`config.mk`:
```
export PLATFORM = ihp-sg13g2
export DESIGN_NAME = rv_adder
export DESIGN_NICKNAME = d
export VERILOG_FILES = /design/src/rtl/rv_alu_pkg.sv /design/src/rtl/cla4_group.sv /design/src/rtl/rv_adder.sv
export SDC_FILE = /design/constraint.sdc
export NUM_CORES = 1
export LEC_CHECK = 0
export BUFFER_PORTS_ARGS = -buffer_cell sg13g2_buf_2
export CAP_MARGIN = 20
export CORE_ASPECT_RATIO = 2
export CORE_UTILIZATION = 40
export CTS_CLUSTER_SIZE = 8
export DETAILED_ROUTE_END_ITERATION = 6
export GPL_ROUTABILITY_DRIVEN = 0
export PLACE_DENSITY_LB_ADDON = 0.12
export REMOVE_ABC_BUFFERS = 1
export SETUP_SLACK_MARGIN = 0.05
export SYNTH_ARGS = -nofsm -noshare
export SYNTH_HDL_FRONTEND = slang
export SYNTH_SLANG_ARGS = --single-unit
```
`constraint.sdc`:
```
create_clock -name clk -period 8.6 [get_ports clk]
set_clock_uncertainty 0.2 [all_clocks]
set_input_delay 0.86 -clock clk [delete_from_list [all_inputs] [get_ports clk]]
set_output_delay 0.86 -clock clk [all_outputs]
set_load 0.03 [all_outputs]
```
`src/rtl/rv_alu_pkg.sv`:
```
// Shared rv32i datapath constants and types used by the adder and its consumers.
package rv_alu_pkg;

  localparam int unsigned XLEN = 32;

  typedef struct packed {
    logic carry;
    logic overflow;
    logic zero;
    logic negative;
  } flags_t;

endpackage

```
`src/rtl/cla4_group.sv`:
```
// 4-bit carry-lookahead slice; emits group generate/propagate alongside the ripple carry-out.
module cla4_group (
  input  logic [3:0] a,
  input  logic [3:0] b,
  input  logic       cin,
  output logic [3:0] sum,
  output logic       g,
  output logic       p,
  output logic       cout
);

  logic [3:0] gi;
  logic [3:0] pi;
  logic [3:0] c;

  always_comb begin
    gi = a & b;
    pi = a ^ b;

    c[0] = cin;
    c[1] = gi[0] | (pi[0] & cin);
    c[2] = gi[1] | (pi[1] & gi[0]) | (pi[1] & pi[0] & cin);
    c[3] = gi[2] | (pi[2] & gi[1]) | (pi[2] & pi[1] & gi[0]) | (pi[2] & pi[1] & pi[0] & cin);

    g = gi[3] | (pi[3] & gi[2]) | (pi[3] & pi[2] & gi[1]) | (pi[3] & pi[2] & pi[1] & gi[0]);
    p = &pi;
    cout = g | (p & cin);

    sum = pi ^ c;
  end

endmodule

```
`src/rtl/rv_adder.sv`:
```
// Registered two's-complement adder/subtractor built from a ripple of 4-bit lookahead groups.
module rv_adder
  import rv_alu_pkg::*;
#(
  parameter int unsigned WIDTH = XLEN
) (
  input  logic             clk,
  input  logic             rst,
  input  logic             in_valid,
  input  logic [WIDTH-1:0] op1,
  input  logic [WIDTH-1:0] op2,
  input  logic             sub,
  output logic             out_valid,
  output logic [WIDTH-1:0] res,
  output logic             carry,
  output logic             overflow,
  output logic             zero,
  output logic             negative
);

  localparam int unsigned NGroups = WIDTH / 4;

  logic [WIDTH-1:0]   b_eff;
  logic [WIDTH-1:0]   res_d;
  logic [NGroups:0]   c;
  logic [NGroups-1:0] gg;
  logic [NGroups-1:0] pg;
  flags_t             flags_d;

  logic               out_valid_q;
  logic [WIDTH-1:0]   res_q;
  flags_t             flags_q;

  // Subtraction as op1 + ~op2 + 1: the +1 enters as the chain carry-in.
  assign b_eff = sub ? ~op2 : op2;
  assign c[0]  = sub;

  for (genvar i = 0; i < NGroups; i++) begin : g_cla
    cla4_group u_cla4_group (
      .a    (op1[4*i +: 4]),
      .b    (b_eff[4*i +: 4]),
      .cin  (c[i]),
      .sum  (res_d[4*i +: 4]),
      .g    (gg[i]),
      .p    (pg[i]),
      .cout (c[i+1])
    );

    // Group generate/propagate must reproduce the rippled carry.
    always_comb begin
      assert (c[i+1] == (gg[i] | (pg[i] & c[i])));
    end
  end

  always_comb begin
    flags_d          = '0;
    flags_d.carry    = c[NGroups];
    flags_d.overflow = (op1[WIDTH-1] == b_eff[WIDTH-1]) && (res_d[WIDTH-1] != op1[WIDTH-1]);
    flags_d.zero     = (res_d == '0);
    flags_d.negative = res_d[WIDTH-1];
  end

  always_ff @(posedge clk) begin
    if (rst) begin
      out_valid_q <= 1'b0;
      res_q       <= '0;
      flags_q     <= '0;
    end else begin
      out_valid_q <= in_valid;
      if (in_valid) begin
        res_q   <= res_d;
        flags_q <= flags_d;
      end
    end
  end

  assign out_valid = out_valid_q;
  assign res       = res_q;
  assign carry     = flags_q.carry;
  assign overflow  = flags_q.overflow;
  assign zero      = flags_q.zero;
  assign negative  = flags_q.negative;

endmodule

```
`ihp-sg13g2_excerpts/config.mk`:
```
# From ihp-sg13g2/config.mk (excerpt)
# The design's config.mk overrides what is set with ?=.
export DONT_USE_CELLS += \
sg13g2_lgcp_1 \
sg13g2_sighold \
sg13g2_slgcp_1 \
sg13g2_dfrbp_2
export CORE_MARGIN ?= 17.5
export PLACE_DENSITY ?= 0.65
export MIN_ROUTING_LAYER    ?= Metal2
export MAX_ROUTING_LAYER    ?= Metal5
```
`ihp-sg13g2_excerpts/tech.lef`:
```
# From ihp-sg13g2/lef/sg13g2_tech.lef (excerpt)
LAYER Metal2
  TYPE ROUTING ;
  DIRECTION VERTICAL ;
  PITCH 0.48 ;
  WIDTH 0.20 ;
END Metal2
LAYER Metal3
  TYPE ROUTING ;
  DIRECTION HORIZONTAL ;
  PITCH 0.42 ;
  WIDTH 0.20 ;
END Metal3
LAYER Metal4
  TYPE ROUTING ;
  DIRECTION VERTICAL ;
  PITCH 0.48 ;
  WIDTH 0.20 ;
END Metal4
LAYER Metal5
  TYPE ROUTING ;
  DIRECTION HORIZONTAL ;
  PITCH 0.42 ;
  WIDTH 0.20 ;
END Metal5
# From ihp-sg13g2/lef/sg13g2_stdcell.lef (excerpt)
SITE CoreSite
  CLASS CORE ;
  SIZE 0.48 BY 3.78 ;
END CoreSite
```
`ihp-sg13g2_excerpts/setRC.tcl`:
```
# From ihp-sg13g2/setRC.tcl (excerpt)
# Resistance in kohm and capacitance in pF, per um of wire. Final timing uses extracted values instead.
set_layer_rc -layer Metal2 -resistance 2.53519E-03 -capacitance 1.69121E-04
set_layer_rc -layer Metal3 -resistance 1.54329E-03 -capacitance 1.82832E-04
set_layer_rc -layer Metal4 -resistance 6.31424E-04 -capacitance 1.66454E-04
set_layer_rc -layer Metal5 -resistance 6.84051E-04 -capacitance 8.57431E-05
set_wire_rc -signal -resistance 2.07259E-03 -capacitance 1.73072E-04
set_wire_rc -clock -resistance 2.48603E-03 -capacitance 1.44812E-04
```
`ihp-sg13g2_excerpts/cells.lib`:
```
/* Parts of the Liberty data used for synthesis and timing (excerpt, values as in the source). It
   holds, for a selection of cell families, the type with the most total area after synthesis (run
   1). It also covers part of the worst setup path after synthesis (run 1). Delay tables are given
   for some arcs of that path, cut to the rows and columns near its slews and loads. Where several
   tables fit an arc's edges, the slowest sets its delay; tables that set no delay on this path are
   left out. Further tables are examples, with their first few index points only. Everything else is
   left out. */
/* ihp-sg13g2/lib/sg13g2_stdcell_typ_1p20V_25C.lib */
library (sg13g2_stdcell_typ_1p20V_25C) {
  delay_model : table_lookup;
  capacitive_load_unit (1,pf);
  leakage_power_unit : "1pW";
  time_unit : "1ns";
  voltage_unit : "1V";
  nom_temperature : 25;
  nom_voltage : 1.2;
  operating_conditions (sg13g2_stdcell_typ_1p20V_25C) {
    process : 1;
    temperature : 25;
    voltage : 1.2;
  }
  lu_table_template (TIMING_DELAY_7x7ds1) {
    variable_1 : input_net_transition;
    variable_2 : total_output_net_capacitance;
  }
  power_lut_template (passive_POWER_7x1ds1) {
    variable_1 : input_transition_time;
  }
  cell (sg13g2_a21o_2) {
    area : 14.5152;
    pin (X) {
      direction : "output";
      function : "((A1*A2)+B1)";
      timing () {
        related_pin : "A1";
        timing_sense : positive_unate;
        timing_type : combinational;
        when : "!B1";
        cell_rise (TIMING_DELAY_7x7ds1) {
          index_1 ("0.0186, 0.0966");
          index_2 ("0.001, 0.0468");
          values ( \
            "0.086373, 0.163742", \
            "0.124011, 0.201969" \
          );
        }
      }
    }
    pin (A1) {
      direction : "input";
      capacitance : 0.00289873;
      rise_capacitance : 0.00286464;
      fall_capacitance : 0.00293283;
    }
    pin (A2) {
      direction : "input";
      capacitance : 0.00289238;
      rise_capacitance : 0.00291945;
      fall_capacitance : 0.00286531;
    }
    pin (B1) {
      direction : "input";
      capacitance : 0.00274853;
      rise_capacitance : 0.00279527;
      fall_capacitance : 0.00270179;
    }
  }
  cell (sg13g2_a21oi_1) {
    area : 9.072;
    cell_leakage_power : 114.477;
    pin (Y) {
      direction : "output";
      function : "!((A1*A2)+B1)";
    }
    pin (A1) {
      direction : "input";
      capacitance : 0.00301392;
      rise_capacitance : 0.00298592;
      fall_capacitance : 0.00304192;
    }
    pin (A2) {
      direction : "input";
      capacitance : 0.00304949;
      rise_capacitance : 0.00309582;
      fall_capacitance : 0.00300316;
    }
    pin (B1) {
      direction : "input";
      capacitance : 0.00287829;
      rise_capacitance : 0.0029488;
      fall_capacitance : 0.00280779;
    }
  }
  cell (sg13g2_buf_4) {
    area : 14.5152;
    pin (X) {
      direction : "output";
      function : "A";
      timing () {
        related_pin : "A";
        timing_sense : positive_unate;
        timing_type : combinational;
        cell_rise (TIMING_DELAY_7x7ds1) {
          index_1 ("0.0186, 0.0966");
          index_2 ("0.001, 0.0936");
          values ( \
            "0.0708627, 0.146472", \
            "0.112562, 0.189354" \
          );
        }
      }
    }
    pin (A) {
      direction : "input";
      capacitance : 0.00370215;
      rise_capacitance : 0.0038592;
      fall_capacitance : 0.00354511;
    }
  }
  cell (sg13g2_dfrbpq_1) {
    area : 48.9888;
    cell_leakage_power : 510.516;
    pin (Q) {
      direction : "output";
      function : "IQ";
    }
    pin (CLK) {
      direction : "input";
      capacitance : 0.00276968;
      rise_capacitance : 0.00296935;
      fall_capacitance : 0.00253673;
      internal_power () {
        rise_power (passive_POWER_7x1ds1) {
          index_1 ("0.0186, 0.0966, 0.174");
          values ( \
            "0.0110468, 0.0106605, 0.0106869" \
          );
        }
      }
    }
    pin (D) {
      direction : "input";
      capacitance : 0.00141962;
      rise_capacitance : 0.00140953;
      fall_capacitance : 0.00142972;
    }
    pin (RESET_B) {
      direction : "input";
      capacitance : 0.00508666;
      rise_capacitance : 0.00509659;
      fall_capacitance : 0.00507838;
    }
    ff (IQ,IQN) {
      clear : "RESET_B'";
      clocked_on : "CLK";
      next_state : "D";
    }
  }
  cell (sg13g2_nand4_1) {
    area : 10.8864;
    pin (Y) {
      direction : "output";
      function : "!(A*B*C*D)";
      timing () {
        related_pin : "B";
        timing_sense : negative_unate;
        timing_type : combinational;
        cell_rise (TIMING_DELAY_7x7ds1) {
          index_1 ("0.0186, 0.0966, 0.174, 0.3294");
          index_2 ("0.001, 0.0234");
          values ( \
            "0.0312434, 0.0946567", \
            "0.059887, 0.138172", \
            "0.0758231, 0.173476", \
            "0.0962333, 0.228698" \
          );
        }
      }
    }
    pin (A) {
      direction : "input";
      capacitance : 0.00287103;
      rise_capacitance : 0.00290247;
      fall_capacitance : 0.00283958;
    }
    pin (B) {
      direction : "input";
      capacitance : 0.00301034;
      rise_capacitance : 0.00310698;
      fall_capacitance : 0.00291369;
    }
    pin (C) {
      direction : "input";
      capacitance : 0.00302907;
      rise_capacitance : 0.00313842;
      fall_capacitance : 0.00291972;
    }
    pin (D) {
      direction : "input";
      capacitance : 0.00299934;
      rise_capacitance : 0.00312127;
      fall_capacitance : 0.00287742;
    }
  }
  cell (sg13g2_nor2_1) {
    area : 7.2576;
    cell_leakage_power : 82.9235;
    pin (Y) {
      direction : "output";
      function : "!(A+B)";
    }
    pin (A) {
      direction : "input";
      capacitance : 0.00304068;
      rise_capacitance : 0.00301218;
      fall_capacitance : 0.00306918;
    }
    pin (B) {
      direction : "input";
      capacitance : 0.00291906;
      rise_capacitance : 0.00299277;
      fall_capacitance : 0.00284534;
    }
  }
  cell (sg13g2_nor3_1) {
    area : 9.072;
    pin (Y) {
      direction : "output";
      function : "!(A+B+C)";
      timing () {
        related_pin : "B";
        timing_sense : negative_unate;
        timing_type : combinational;
        cell_fall (TIMING_DELAY_7x7ds1) {
          index_1 ("0.0186, 0.0966");
          index_2 ("0.001, 0.0234");
          values ( \
            "0.0273602, 0.0768107", \
            "0.0555303, 0.123415" \
          );
        }
      }
    }
    pin (A) {
      direction : "input";
      capacitance : 0.00301098;
      rise_capacitance : 0.00297013;
      fall_capacitance : 0.00305182;
    }
    pin (B) {
      direction : "input";
      capacitance : 0.00302226;
      rise_capacitance : 0.00301265;
      fall_capacitance : 0.00303188;
    }
    pin (C) {
      direction : "input";
      capacitance : 0.00289876;
      rise_capacitance : 0.00297618;
      fall_capacitance : 0.00282134;
    }
  }
  cell (sg13g2_o21ai_1) {
    area : 9.072;
    pin (Y) {
      direction : "output";
      function : "!((A1+A2)*B1)";
      timing () {
        related_pin : "A1";
        timing_sense : negative_unate;
        timing_type : combinational;
        cell_rise (TIMING_DELAY_7x7ds1) {
          index_1 ("0.0186, 0.0966, 0.174");
          index_2 ("0.001, 0.0234");
          values ( \
            "0.0668415, 0.223627", \
            "0.0953483, 0.256032", \
            "0.113884, 0.283765" \
          );
        }
      }
    }
    pin (A1) {
      direction : "input";
      capacitance : 0.00337155;
      rise_capacitance : 0.00346418;
      fall_capacitance : 0.00327892;
    }
    pin (A2) {
      direction : "input";
      capacitance : 0.0033406;
      rise_capacitance : 0.00352754;
      fall_capacitance : 0.00315366;
    }
    pin (B1) {
      direction : "input";
      capacitance : 0.00320963;
      rise_capacitance : 0.00329962;
      fall_capacitance : 0.00311964;
    }
  }
  cell (sg13g2_xnor2_1) {
    area : 14.5152;
    cell_leakage_power : 194.767;
    pin (Y) {
      direction : "output";
      function : "!(A^B)";
    }
    pin (A) {
      direction : "input";
      capacitance : 0.00562179;
      rise_capacitance : 0.00565498;
      fall_capacitance : 0.0055886;
    }
    pin (B) {
      direction : "input";
      capacitance : 0.00508831;
      rise_capacitance : 0.00510961;
      fall_capacitance : 0.00506701;
    }
  }
}
```
; ---- Use of the excerpt's cells after synthesis (run 1)
[synth_cells_by_type]
columns = cell_type, count, total_area_um2
row1 = dfrbpq_1, 36, 1763.6
row2 = xnor2_1, 57, 827.4
row3 = nor2_1, 94, 682.2
row4 = a21oi_1, 46, 417.3
row5 = o21ai_1, 44, 399.2
row6 = nor3_1, 42, 381.0
row7 = nand4_1, 15, 163.3
row8 = buf_4, 6, 87.1
row9 = a21o_2, 1, 14.5
row10 = types not in the excerpt (28), 376, 3782.2
row11 = all cells, 717, 8517.8

; ---- Cell delays on the worst setup path before layout (run 1)
; No wires, ideal clock.
[synth_path_start]
path_kind = input to register
port_arrival_ns = 0.8600
[synth_arcs]
columns = cell_type, pins, edge_in_out, input_transition_ns, load_cap_pF, arc_delay_ns
row1 = buf_16, A -> X, fall -> fall, 0.0000, 0.0394, 0.0611
row2 = nor2b_2, B_N -> Y, fall -> fall, 0.0227, 0.0062, 0.0788
row3 = a22oi_1, A2 -> Y, fall -> rise, 0.0276, 0.0027, 0.0746
row4 = buf_2, A -> X, rise -> rise, 0.0634, 0.0188, 0.1050
row5 = nand4_1, C -> Y, rise -> fall, 0.0509, 0.0084, 0.1490
row6 = nand3_1, C -> Y, fall -> rise, 0.1330, 0.0039, 0.0810
row7 = buf_4, A -> X, rise -> rise, 0.0574, 0.0196, 0.1069
row8 = a21o_2, A1 -> X, rise -> rise, 0.0383, 0.0082, 0.1081
row9 = a21oi_2, A1 -> Y, rise -> fall, 0.0359, 0.0058, 0.0528
row10 = a221oi_1, A2 -> Y, fall -> rise, 0.0412, 0.0079, 0.1887
row11 = o21ai_1, B1 -> Y, rise -> fall, 0.1710, 0.0134, 0.1368
row12 = nand4_1, B -> Y, fall -> rise, 0.1115, 0.0025, 0.0686
row13 = and4_1, B -> X, rise -> rise, 0.0479, 0.0087, 0.1673
row14 = buf_8, A -> X, rise -> rise, 0.0607, 0.0295, 0.0875
row15 = a21oi_2, A1 -> Y, rise -> fall, 0.0300, 0.0058, 0.0506
row16 = nor4_2, A -> Y, fall -> rise, 0.0455, 0.0119, 0.1855
row17 = a221oi_1, A1 -> Y, rise -> fall, 0.1628, 0.0084, 0.1473
row18 = nor4_2, A -> Y, fall -> rise, 0.1180, 0.0203, 0.2577
row19 = a21o_1, A1 -> X, rise -> rise, 0.2341, 0.0065, 0.1745
row20 = nor3_1, B -> Y, rise -> fall, 0.0471, 0.0058, 0.0496
row21 = nor4_1, C -> Y, fall -> rise, 0.0498, 0.0030, 0.1307
row22 = nor3_1, A -> Y, rise -> fall, 0.1188, 0.0033, 0.0716
row23 = o21ai_1, A1 -> Y, fall -> rise, 0.0452, 0.0014, 0.0794
[synth_capture]
arrival_ns = 3.4732
t_required_ns = 8.2710
path_slack_ns = 4.7978

==> results.json, run 1 <==
{
  "cts_hold_buf": 0,
  "cts-root-buf": "buf_8",
  "dp.cells": 829,
  "setup_viol": 0,
  "ys.flop_type": "dfrbpq_1",
  "yosys.cell_count.top_type": "nor2_1",
  "leakagePower_nw": 733,
  "critPathRequiredTime_ps": 8450,
  "grt_antenna_before_repair": 0,
  "ys_top_cells_by_count": "nor2_1, xnor2_1, nand2_1",
  "numPortBuffers": 104,
  "crit_path_frequent_cell": "buf_1",
  "grt_max_degree": 9,
  "core-area_sq_mm": 0.0210,
  "grt.total_usage_pct": 8.56,
  "maxCapViolations": 0,
  "initial_utilization_pct": 40.6,
  "worstSetupPathType": "primary input to register",
  "finalWorstSetupSlack_ps": 3870,
  "first_iter_violations": 446,
  "drt_wl_total_mm": 20.7,
  "wl_metal2_mm": 12.4,
  "via_per_inst": 6.05,
  "r2r_start": "res[1]$_SDFFE_PP0P_",
  "numCtsBuffers": 9,
  "synth_warnings": 1,
  "htreeDepth": 3,
  "synthTopCellsByArea": "dfrbpq_1, xnor2_1, nor2_1, xor2_1, a21oi_1",
  "seq_area_frac_synth_pct": 20.7,
  "relSlewSlack_pct": 87.8,
  "period_share_pct": 55.1,
  "final_cells": 842,
  "timing.fmax_mhz": 211,
  "cts_tree": "built",
  "max_stage_delay_ps": 320,
  "critPathLaunchType": "primary input",
  "synth-seq-cells": 36,
  "p_seq_share_pct": 41.8,
  "clock-sinks": 36,
  "drive_gt1_share_pct": 15.3,
  "dp_slack_ps": 3690,
  "cts_buffer_depth": 2,
  "drv_fanout": 0,
  "final_max_slew_viol_count": 0,
  "drt_drc_violations_left": 0,
  "area_growth_pct": 12.6,
  "wl_metal4_microns": 772,
  "synthesis.instances": 717,
  "ctsResizeCount": 0,
  "total_power_mw": 0.610,
  "rows": 54,
  "nWellTaps": 0,
  "dpl.hpwl_mm": 17.7,
  "overflow": 0,
  "synth_top_area_share_pct": 20.7,
  "synth_top_cell_by_area": "dfrbpq_1",
  "multi_input_area_sq_mm": 0.00593,
  "postCtsSetupBuffers": 0,
  "r2r_end": "res[1]$_SDFFE_PP0P_",
  "seq_area_sq_mm": 0.00176,
  "nets": 908,
  "cellInternalPower_mw": 0.416,
  "die_h_microns": 241,
  "p_comb_share_pct": 36.9,
  "r2r_slack_ps": 7870,
  "synth.avg_cell_area_sq_um": 11.9,
  "wire_per_inst_microns": 24.5,
  "finalSetupTns_ps": 0,
  "io_pins": 105,
  "die_w_microns": 138,
  "layout.filler_cells": 1403,
  "worst_slew_pin_slew_ps": 307,
  "yosysUniqueCellTypes": 37,
  "routed-wl-metal3_mm": 7.44,
  "endpoint": "zero$_SDFFE_PP0P_",
  "insertion_delay_ps": 170,
  "drtAntennaViolNets": 0,
  "fin_area_sq_mm": 0.00959,
  "power.switching_mw": 0.194,
  "synthesis.area_sq_mm": 0.00852,
  "timing.final.hold_violations": 0,
  "grt_pass1_wl_mm": 32.2,
  "setup.worst_path.end_class": "register",
  "r2r_cells": 3,
  "path_cells": "buf_2, buf_1, buf_1, buf_1, buf_1, xor2_1, and2_1, a221oi_1, and3_1, nor2b_2, a22oi_1, a221oi_1, o21ai_1, nand4_1, and4_1, a21oi_2, nor4_2, a221oi_1, nor4_2, a21o_1, nor3_1, nor4_1, nor3_1, o21ai_1",
  "layout_min_cycle_time_ps": 4730,
  "grt_pass1_vias": 4876,
  "drt_first_pass_iters": 4,
  "status": "finished, final reports clean",
  "rsz0062_at_grt": "no",
  "cp_top_family": "simple AND/OR/NAND/NOR gates",
  "cpMaxStageDelayCell": "nor4_2",
  "vdd_ir_drop_max_v": 0.00122,
  "hold_path_class": "register to register",
  "vias": 5090,
  "die_area_sq_mm": 0.0334,
  "worst-path-max-fanout": 8,
  "path_depth": 24,
  "arrival_ps": 4580,
  "antenna_cells": 0,
  "p_sw_share_pct": 31.8,
  "clk_pin_slew_worst_paths_ps": 30,
  "crit_buf_inv": 5,
  "p_per_area_mw_per_mm2": 63.6,
  "place_area_sq_mm": 0.00936,
  "cp-startpoint": "sub",
  "clock_power_share_pct": 21.3
}
-- layer usage --
layer | part of all wire (%) | global-route usage, % | up-vias
Metal5 | 0 | 0 | -
Metal4 | 3.7 | 0 | 0
Metal3 | 36 | 10.4 | 150
Metal2 | 60 | 25.9 | 2271
Metal1 | - | - | 2669
-- metrics by stage --
stage          utilization, %  hold slack, ps
5_1_grt                  45.7             121
6_report                 45.7             104
2_1_floorplan               -             165
3_3_place_gp             44.6            95.6
3_5_place_dp             44.6            99.2
4_1_cts                  45.7             107
-- worst min-delay path by stage --
| stage | start | endpoint | slack, ps | depth (start not counted) |
|---|---|---|---|---|
| after global placement | res[6]$_SDFFE_PP0P_ | res[6]$_SDFFE_PP0P_ | 100 | 2 |
| after floorplan | zero$_SDFFE_PP0P_ | zero$_SDFFE_PP0P_ | 170 | 2 |
| after global routing | res[6]$_SDFFE_PP0P_ | res[6]$_SDFFE_PP0P_ | 120 | 2 |
| final | res[24]$_SDFFE_PP0P_ | res[24]$_SDFFE_PP0P_ | 100 | 2 |
| after CTS | res[19]$_SDFFE_PP0P_ | res[19]$_SDFFE_PP0P_ | 110 | 2 |
| after detailed placement | res[19]$_SDFFE_PP0P_ | res[19]$_SDFFE_PP0P_ | 100 | 2 |
-- flip-flops by register name, indices dropped and copies added (netlist names) --
register and flops:
carry 1, zero 1, res 32, overflow 1, out_valid 1
-- power by group through the flow --
stage / clock (mW) / sequential [mW] / combinational [mW]
final: 0.130 / 0.255 / 0.225
after global routing: 0.142 / 0.257 / 0.249
after CTS: 0.134 / 0.256 / 0.225
after detailed placement: 0 / 0.258 / 0.224
after global placement: 0 / 0.257 / 0.220
after floorplan: 0 / 0.273 / 0.130
-- cell families after synthesis --
family          count (synthesis)  share of synthesized area (%)
flops                          36                           20.7
xor+xnor                       86                           14.7
other cells                     1                         0.0852
buf+inv                        99                           9.61
compound gates                140                           17.0
mux                             7                           1.49
simple gates                  348                           36.5
-- layout make-up --
class	count	area share [%]
inverter	35	1.99
clock buffer	9	2.21
sequential	36	18.4
timing repair buffer	141	12.6
tie	36	2.72
clock inverter	4	0.227
multi-input combinational	581	61.8
-- cell usage in the layout (no fill, tap or decap), types with 13 or more instances in the layout --
| cell | netlist | routed |
|---|---|---|
| nand2_1 | 49 | 49 |
| a21oi_1 | 46 | 46 |
| nand2b_1 | 22 | 22 |
| buf_1 | 48 | 37 |
| tiehi | 1 | 36 |
| a22oi_1 | 22 | 22 |
| nor2b_1 | 13 | 13 |
| and2_1 | 23 | 23 |
| xor2_1 | 29 | 29 |
| xnor2_1 | 57 | 57 |
| nor2_1 | 94 | 94 |
| nand4_1 | 15 | 15 |
| nand3_1 | 34 | 34 |
| o21ai_1 | 44 | 44 |
| inv_1 | 35 | 39 |
| dfrbpq_1 | 36 | 36 |
| nor3_1 | 42 | 42 |
| buf_2 | 6 | 104 |
-- worst register-to-register path, stage by stage, from the launching register on --
cell      delay, ps
dfrbpq_1        190
nor2b_1         110
a21oi_1          40
nor2_1           60
Note: power is estimated with default switching activity, not from simulation.
==> run 2: changes to the inputs <==
clock period = 4.65 ns   (was 8.6 ns; I/O delays follow)
==> results.json, run 2 (synthesized netlist as in run 1, its figures left out) <==
{
  "status": "finished, final reports clean",
  "clock_power_share_pct": 21.2,
  "cp_top_family": "simple AND/OR/NAND/NOR gates",
  "largest_reg_flops": 32,
  "via_per_inst": 5.95,
  "rows": 54,
  "max_stage_delay_ps": 260,
  "cellInternalPower_mw": 0.770,
  "critPathRequiredTime_ps": 4500,
  "nWellTaps": 0,
  "drt_wl_total_mm": 20.7,
  "fin_area_sq_mm": 0.00960,
  "cts-root-buf": "buf_8",
  "period_share_pct": 86.5,
  "core-area_sq_mm": 0.0210,
  "overflow": 0,
  "nets": 909,
  "vdd_ir_drop_max_v": 0.00558,
  "hold_slack_ps": 103,
  "io_pins": 105,
  "cpMaxStageDelayCell": "a221oi_1",
  "crit_buf_inv": 7,
  "dpl.hpwl_mm": 17.8,
  "drt_first_pass_iters": 4,
  "layout.filler_cells": 1392,
  "drive_gt1_share_pct": 15.5,
  "path_cells": "buf_2, buf_2, buf_2, buf_1, buf_1, buf_1, xor2_1, nand2_1, inv_1, nor2_1, o21ai_1, nor2b_1, nand4_1, and4_1, nand4_1, nand3_1, a221oi_1, or4_1, a21o_1, nand3_1, a21oi_2, mux2_1, a21oi_2",
  "hold_path_class": "register to register",
  "timing.final.hold_violations": 0,
  "grt_max_degree": 9,
  "drv_fanout": 0,
  "numCtsBuffers": 9,
  "antenna_cells": 0,
  "postCtsSetupBuffers": 0,
  "setup.worst_path.end_class": "register",
  "p_comb_share_pct": 37.1,
  "power.switching_mw": 0.361,
  "layout_common_cells": "buf_2, nor2_1, xnor2_1",
  "critPathLaunchType": "primary input",
  "worstSetupPathType": "primary input to register",
  "die_area_sq_mm": 0.0334,
  "ctsResizeCount": 0,
  "maxCapViolations": 0,
  "relSlewSlack_pct": 88.0,
  "worst_slew_pin_slew_ps": 301,
  "layout_min_cycle_time_ps": 4020,
  "grt_pass1_wl_mm": 32.0,
  "mostFrequentLayoutCell": "buf_2",
  "grt_pass1_vias": 4828,
  "grt_antenna_before_repair": 0,
  "area_growth_pct": 12.7,
  "setup_viol": 0,
  "htreeDepth": 3,
  "arrival_ps": 3870,
  "grt.total_usage_pct": 8.48,
  "multi_input_area_sq_mm": 0.00593,
  "worst-path-max-fanout": 8,
  "first_iter_violations": 319,
  "clk_pin_slew_worst_paths_ps": 30,
  "drt_drc_violations_left": 0,
  "final_max_slew_viol_count": 0,
  "cts_buffer_depth": 2,
  "finalSetupTns_ps": 0,
  "vias": 5013,
  "wire_per_inst_microns": 24.6,
  "drtAntennaViolNets": 0,
  "cts_tree": "built",
  "place_area_sq_mm": 0.00937,
  "numPortBuffers": 104,
  "rsz0062_at_grt": "no",
  "leakagePower_nw": 736,
  "p_per_area_mw_per_mm2": 118,
  "die_w_microns": 138,
  "total_power_mw": 1.13,
  "insertion_delay_ps": 170,
  "clock-sinks": 36,
  "die_h_microns": 241,
  "seq_area_sq_mm": 0.00176,
  "timing.fmax_mhz": 248,
  "p_sw_share_pct": 31.9,
  "p_seq_share_pct": 41.7,
  "cts_hold_buf": 0,
  "initial_utilization_pct": 40.6
}
-- run 2: cell types whose count changed in the layout (fill, tap and decap cells not counted), sizes merged --
cell,delta
buf,+1
-- run 2: layout make-up --
cell class | instances | area share [%]
clock inverter | 4 | 0.227
multi-input combinational | 581 | 61.8
sequential | 36 | 18.4
timing repair buffer | 142 | 12.7
clock buffer | 9 | 2.21
tie | 36 | 2.72
inverter | 35 | 1.98
-- run 2: routing by layer --
layer | wire, microns | vias up | track usage [%]
Metal1 | - | 2671 | -
Metal2 | 12200 | 2190 | 24.8
Metal3 | 7410 | 152 | 10.4
Metal4 | 1080 | 0 | 0.731
Metal5 | 0 | - | 0
-- run 2: through the flow --
| stage | setup slack (ps) | utilization, % | cells |
|---|---|---|---|
| 6_report | 625 | 45.8 | 843 |
| 5_1_grt | 285 | 45.8 | 843 |
| 4_1_cts | 643 | 45.8 | 843 |
| 3_5_place_dp | 462 | 44.7 | 830 |
| 3_3_place_gp | 602 | 44.7 | 830 |
| 2_1_floorplan | 1090 | - | 688 |
-- run 2: power groups by stage --
stage | Clock (mW) | Sequential (mW) | Combinational, mW
floorplan | 0 | 0.504 | 0.240
global placement | 0 | 0.475 | 0.414
detailed placement | 0 | 0.476 | 0.419
CTS | 0.249 | 0.472 | 0.421
global route | 0.263 | 0.474 | 0.464
finish | 0.240 | 0.472 | 0.419
-- run 2: path summary, 6_finish.rpt --
check                                           from                    end  slack, ps  cells after the start
worst max-delay path                             sub  overflow$_SDFFE_PP0P_        630                     23
worst min-delay path            res[25]$_SDFFE_PP0P_   res[25]$_SDFFE_PP0P_        100                      2
worst max register to register  res[10]$_SDFFE_PP0P_   res[10]$_SDFFE_PP0P_       3930                      3
worst min register to register  res[25]$_SDFFE_PP0P_   res[25]$_SDFFE_PP0P_        100                      2
-- run 2: worst reg2reg max path, stage delays in order, from the launching register on --
cell and delay [ps]:
dfrbpq_1 180, nor2b_1 100, a21oi_1 40, nor2_1 70
==> run 3: changes to the inputs <==
PLACE_DENSITY = 0.7   (was unset)
PLACE_DENSITY_LB_ADDON = unset   (was 0.12)
==> results.json, run 3 (synthesized netlist as in run 1, its figures left out) <==
{
  "maxCapViolations": 0,
  "hold_slack_ps": 104,
  "hold_path_class": "register to register",
  "grt.total_usage_pct": 8.20,
  "layout.filler_cells": 1416,
  "setup.worst_path.end_class": "register",
  "grt_max_degree": 9,
  "p_comb_share_pct": 36.8,
  "layout_common_cells": "buf_2, nor2_1, xnor2_1",
  "arrival_ps": 3980,
  "numCtsBuffers": 9,
  "cts-root-buf": "buf_8",
  "dpl.hpwl_mm": 16.9,
  "via_per_inst": 5.91,
  "leakagePower_nw": 730,
  "routed-wl-metal3_mm": 7.17,
  "critPathRequiredTime_ps": 4500,
  "finalWorstSetupSlack_ps": 519,
  "multi_input_area_sq_mm": 0.00593,
  "period_share_pct": 88.8,
  "rsz0062_at_grt": "no",
  "worstSetupPathType": "primary input to register",
  "relSlewSlack_pct": 88.2,
  "largest_reg_flops": 32,
  "timing.final.hold_violations": 0,
  "vdd_ir_drop_max_v": 0.00224,
  "crit_path_frequent_cell": "a21oi_2",
  "p_per_area_mw_per_mm2": 117,
  "crit_buf_inv": 3,
  "drt_drc_violations_left": 0,
  "numPortBuffers": 104,
  "finalSetupTns_ps": 0,
  "clock_power_share_pct": 21.3,
  "vias": 4988,
  "status": "finished, final reports clean",
  "rows": 54,
  "antenna_cells": 0,
  "dp_slack_ps": 402,
  "cts_tree": "built",
  "die_w_microns": 138,
  "drt_wl_total_mm": 19.8,
  "routed.top_layer": "Metal4",
  "p_sw_share_pct": 31.6,
  "insertion_delay_ps": 170,
  "clock-sinks": 36,
  "cellInternalPower_mw": 0.769,
  "r2r_slack_ps": 3920,
  "core-area_sq_mm": 0.0210,
  "wl_metal2_mm": 11.9,
  "grt_pass1_wl_mm": 31.2,
  "dp.cells": 831,
  "ctsResizeCount": 0,
  "max_stage_delay_ps": 310,
  "initial_utilization_pct": 40.6,
  "nWellTaps": 0,
  "cp_top_family": "simple AND/OR/NAND/NOR gates",
  "path_cells": "buf_2, buf_1, buf_1, and2_1, nand3_1, and4_1, nor2b_2, nor4_1, a221oi_1, a221oi_1, o21ai_1, nand4_1, and4_1, a21oi_2, nor4_2, a221oi_1, nor4_2, a21oi_2, nand3_1, a21oi_2, mux2_1, a21oi_2",
  "wl_metal4_microns": 787,
  "overflow": 0,
  "cts_buffer_depth": 2,
  "die_h_microns": 241,
  "die_area_sq_mm": 0.0334,
  "postLayoutCoreUtil_pct": 45.8,
  "setup_viol": 0,
  "grt_pass1_vias": 4758,
  "drtAntennaViolNets": 0,
  "final_cells": 844,
  "clk_pin_slew_worst_paths_ps": 30,
  "worst-path-max-fanout": 8,
  "grt_antenna_before_repair": 0,
  "timing.fmax_mhz": 242,
  "drt_first_pass_iters": 4,
  "nets": 910,
  "area_growth_pct": 12.8,
  "seq_area_sq_mm": 0.00176,
  "first_iter_violations": 259,
  "io_pins": 105,
  "wire_per_inst_microns": 23.5,
  "final_max_slew_viol_count": 0,
  "worst_slew_pin_slew_ps": 295,
  "mostFrequentLayoutCell": "buf_2",
  "drive_gt1_share_pct": 15.3,
  "cts_hold_buf": 0,
  "htreeDepth": 3,
  "p_seq_share_pct": 41.9,
  "power.switching_mw": 0.356,
  "drv_fanout": 0,
  "postCtsSetupBuffers": 0,
  "cpMaxStageDelayCell": "nor4_2",
  "critPathLaunchType": "primary input",
  "layout_min_cycle_time_ps": 4130
}
[run 3: worst paths after layout]
path,startpoint,to,depth (start not counted)
min reg2reg,res[24]$_SDFFE_PP0P_,res[24]$_SDFFE_PP0P_,2
min,res[24]$_SDFFE_PP0P_,res[24]$_SDFFE_PP0P_,2
max,sub,overflow$_SDFFE_PP0P_,22
max reg2reg,res[1]$_SDFFE_PP0P_,res[1]$_SDFFE_PP0P_,3
[run 3: power by group through the flow]
stage	logic, mW	clock network (mW)	registers [mW]
2_1_floorplan	0.240	0	0.504
3_3_place_gp	0.413	0	0.475
3_5_place_dp	0.415	0	0.476
4_1_cts	0.417	0.247	0.472
5_1_grt	0.462	0.262	0.474
6_report	0.415	0.240	0.471
[run 3: per-layer routing]
layer,GRT usage (%),up-vias
Metal1,-,2675
Metal4,0.281,0
Metal5,0,-
Metal2,24.1,2202
Metal3,10.3,111
[run 3: layout make-up]
cell class	count	share of cell area (%)
tie cells	36	2.72
inverters	35	1.98
clock inverters	4	0.227
flip-flops and latches	36	18.4
repair buffers	143	12.8
multi-input cells	581	61.7
clock buffers	9	2.21
[run 3: stage by stage]
stage | area, sq um | total power, mW
global placement | 9370 | 0.888
detailed placement | 9370 | 0.891
floorplan | 8140 | 0.745
finish | 9610 | 1.13
CTS | 9610 | 1.14
global route | 9610 | 1.20
[run 3: worst reg2reg max path, stage delays in order (launching register included)]
cell	delay (ps)
dfrbpq_1	200
nor2b_1	110
a21oi_1	40
nor2_1	60
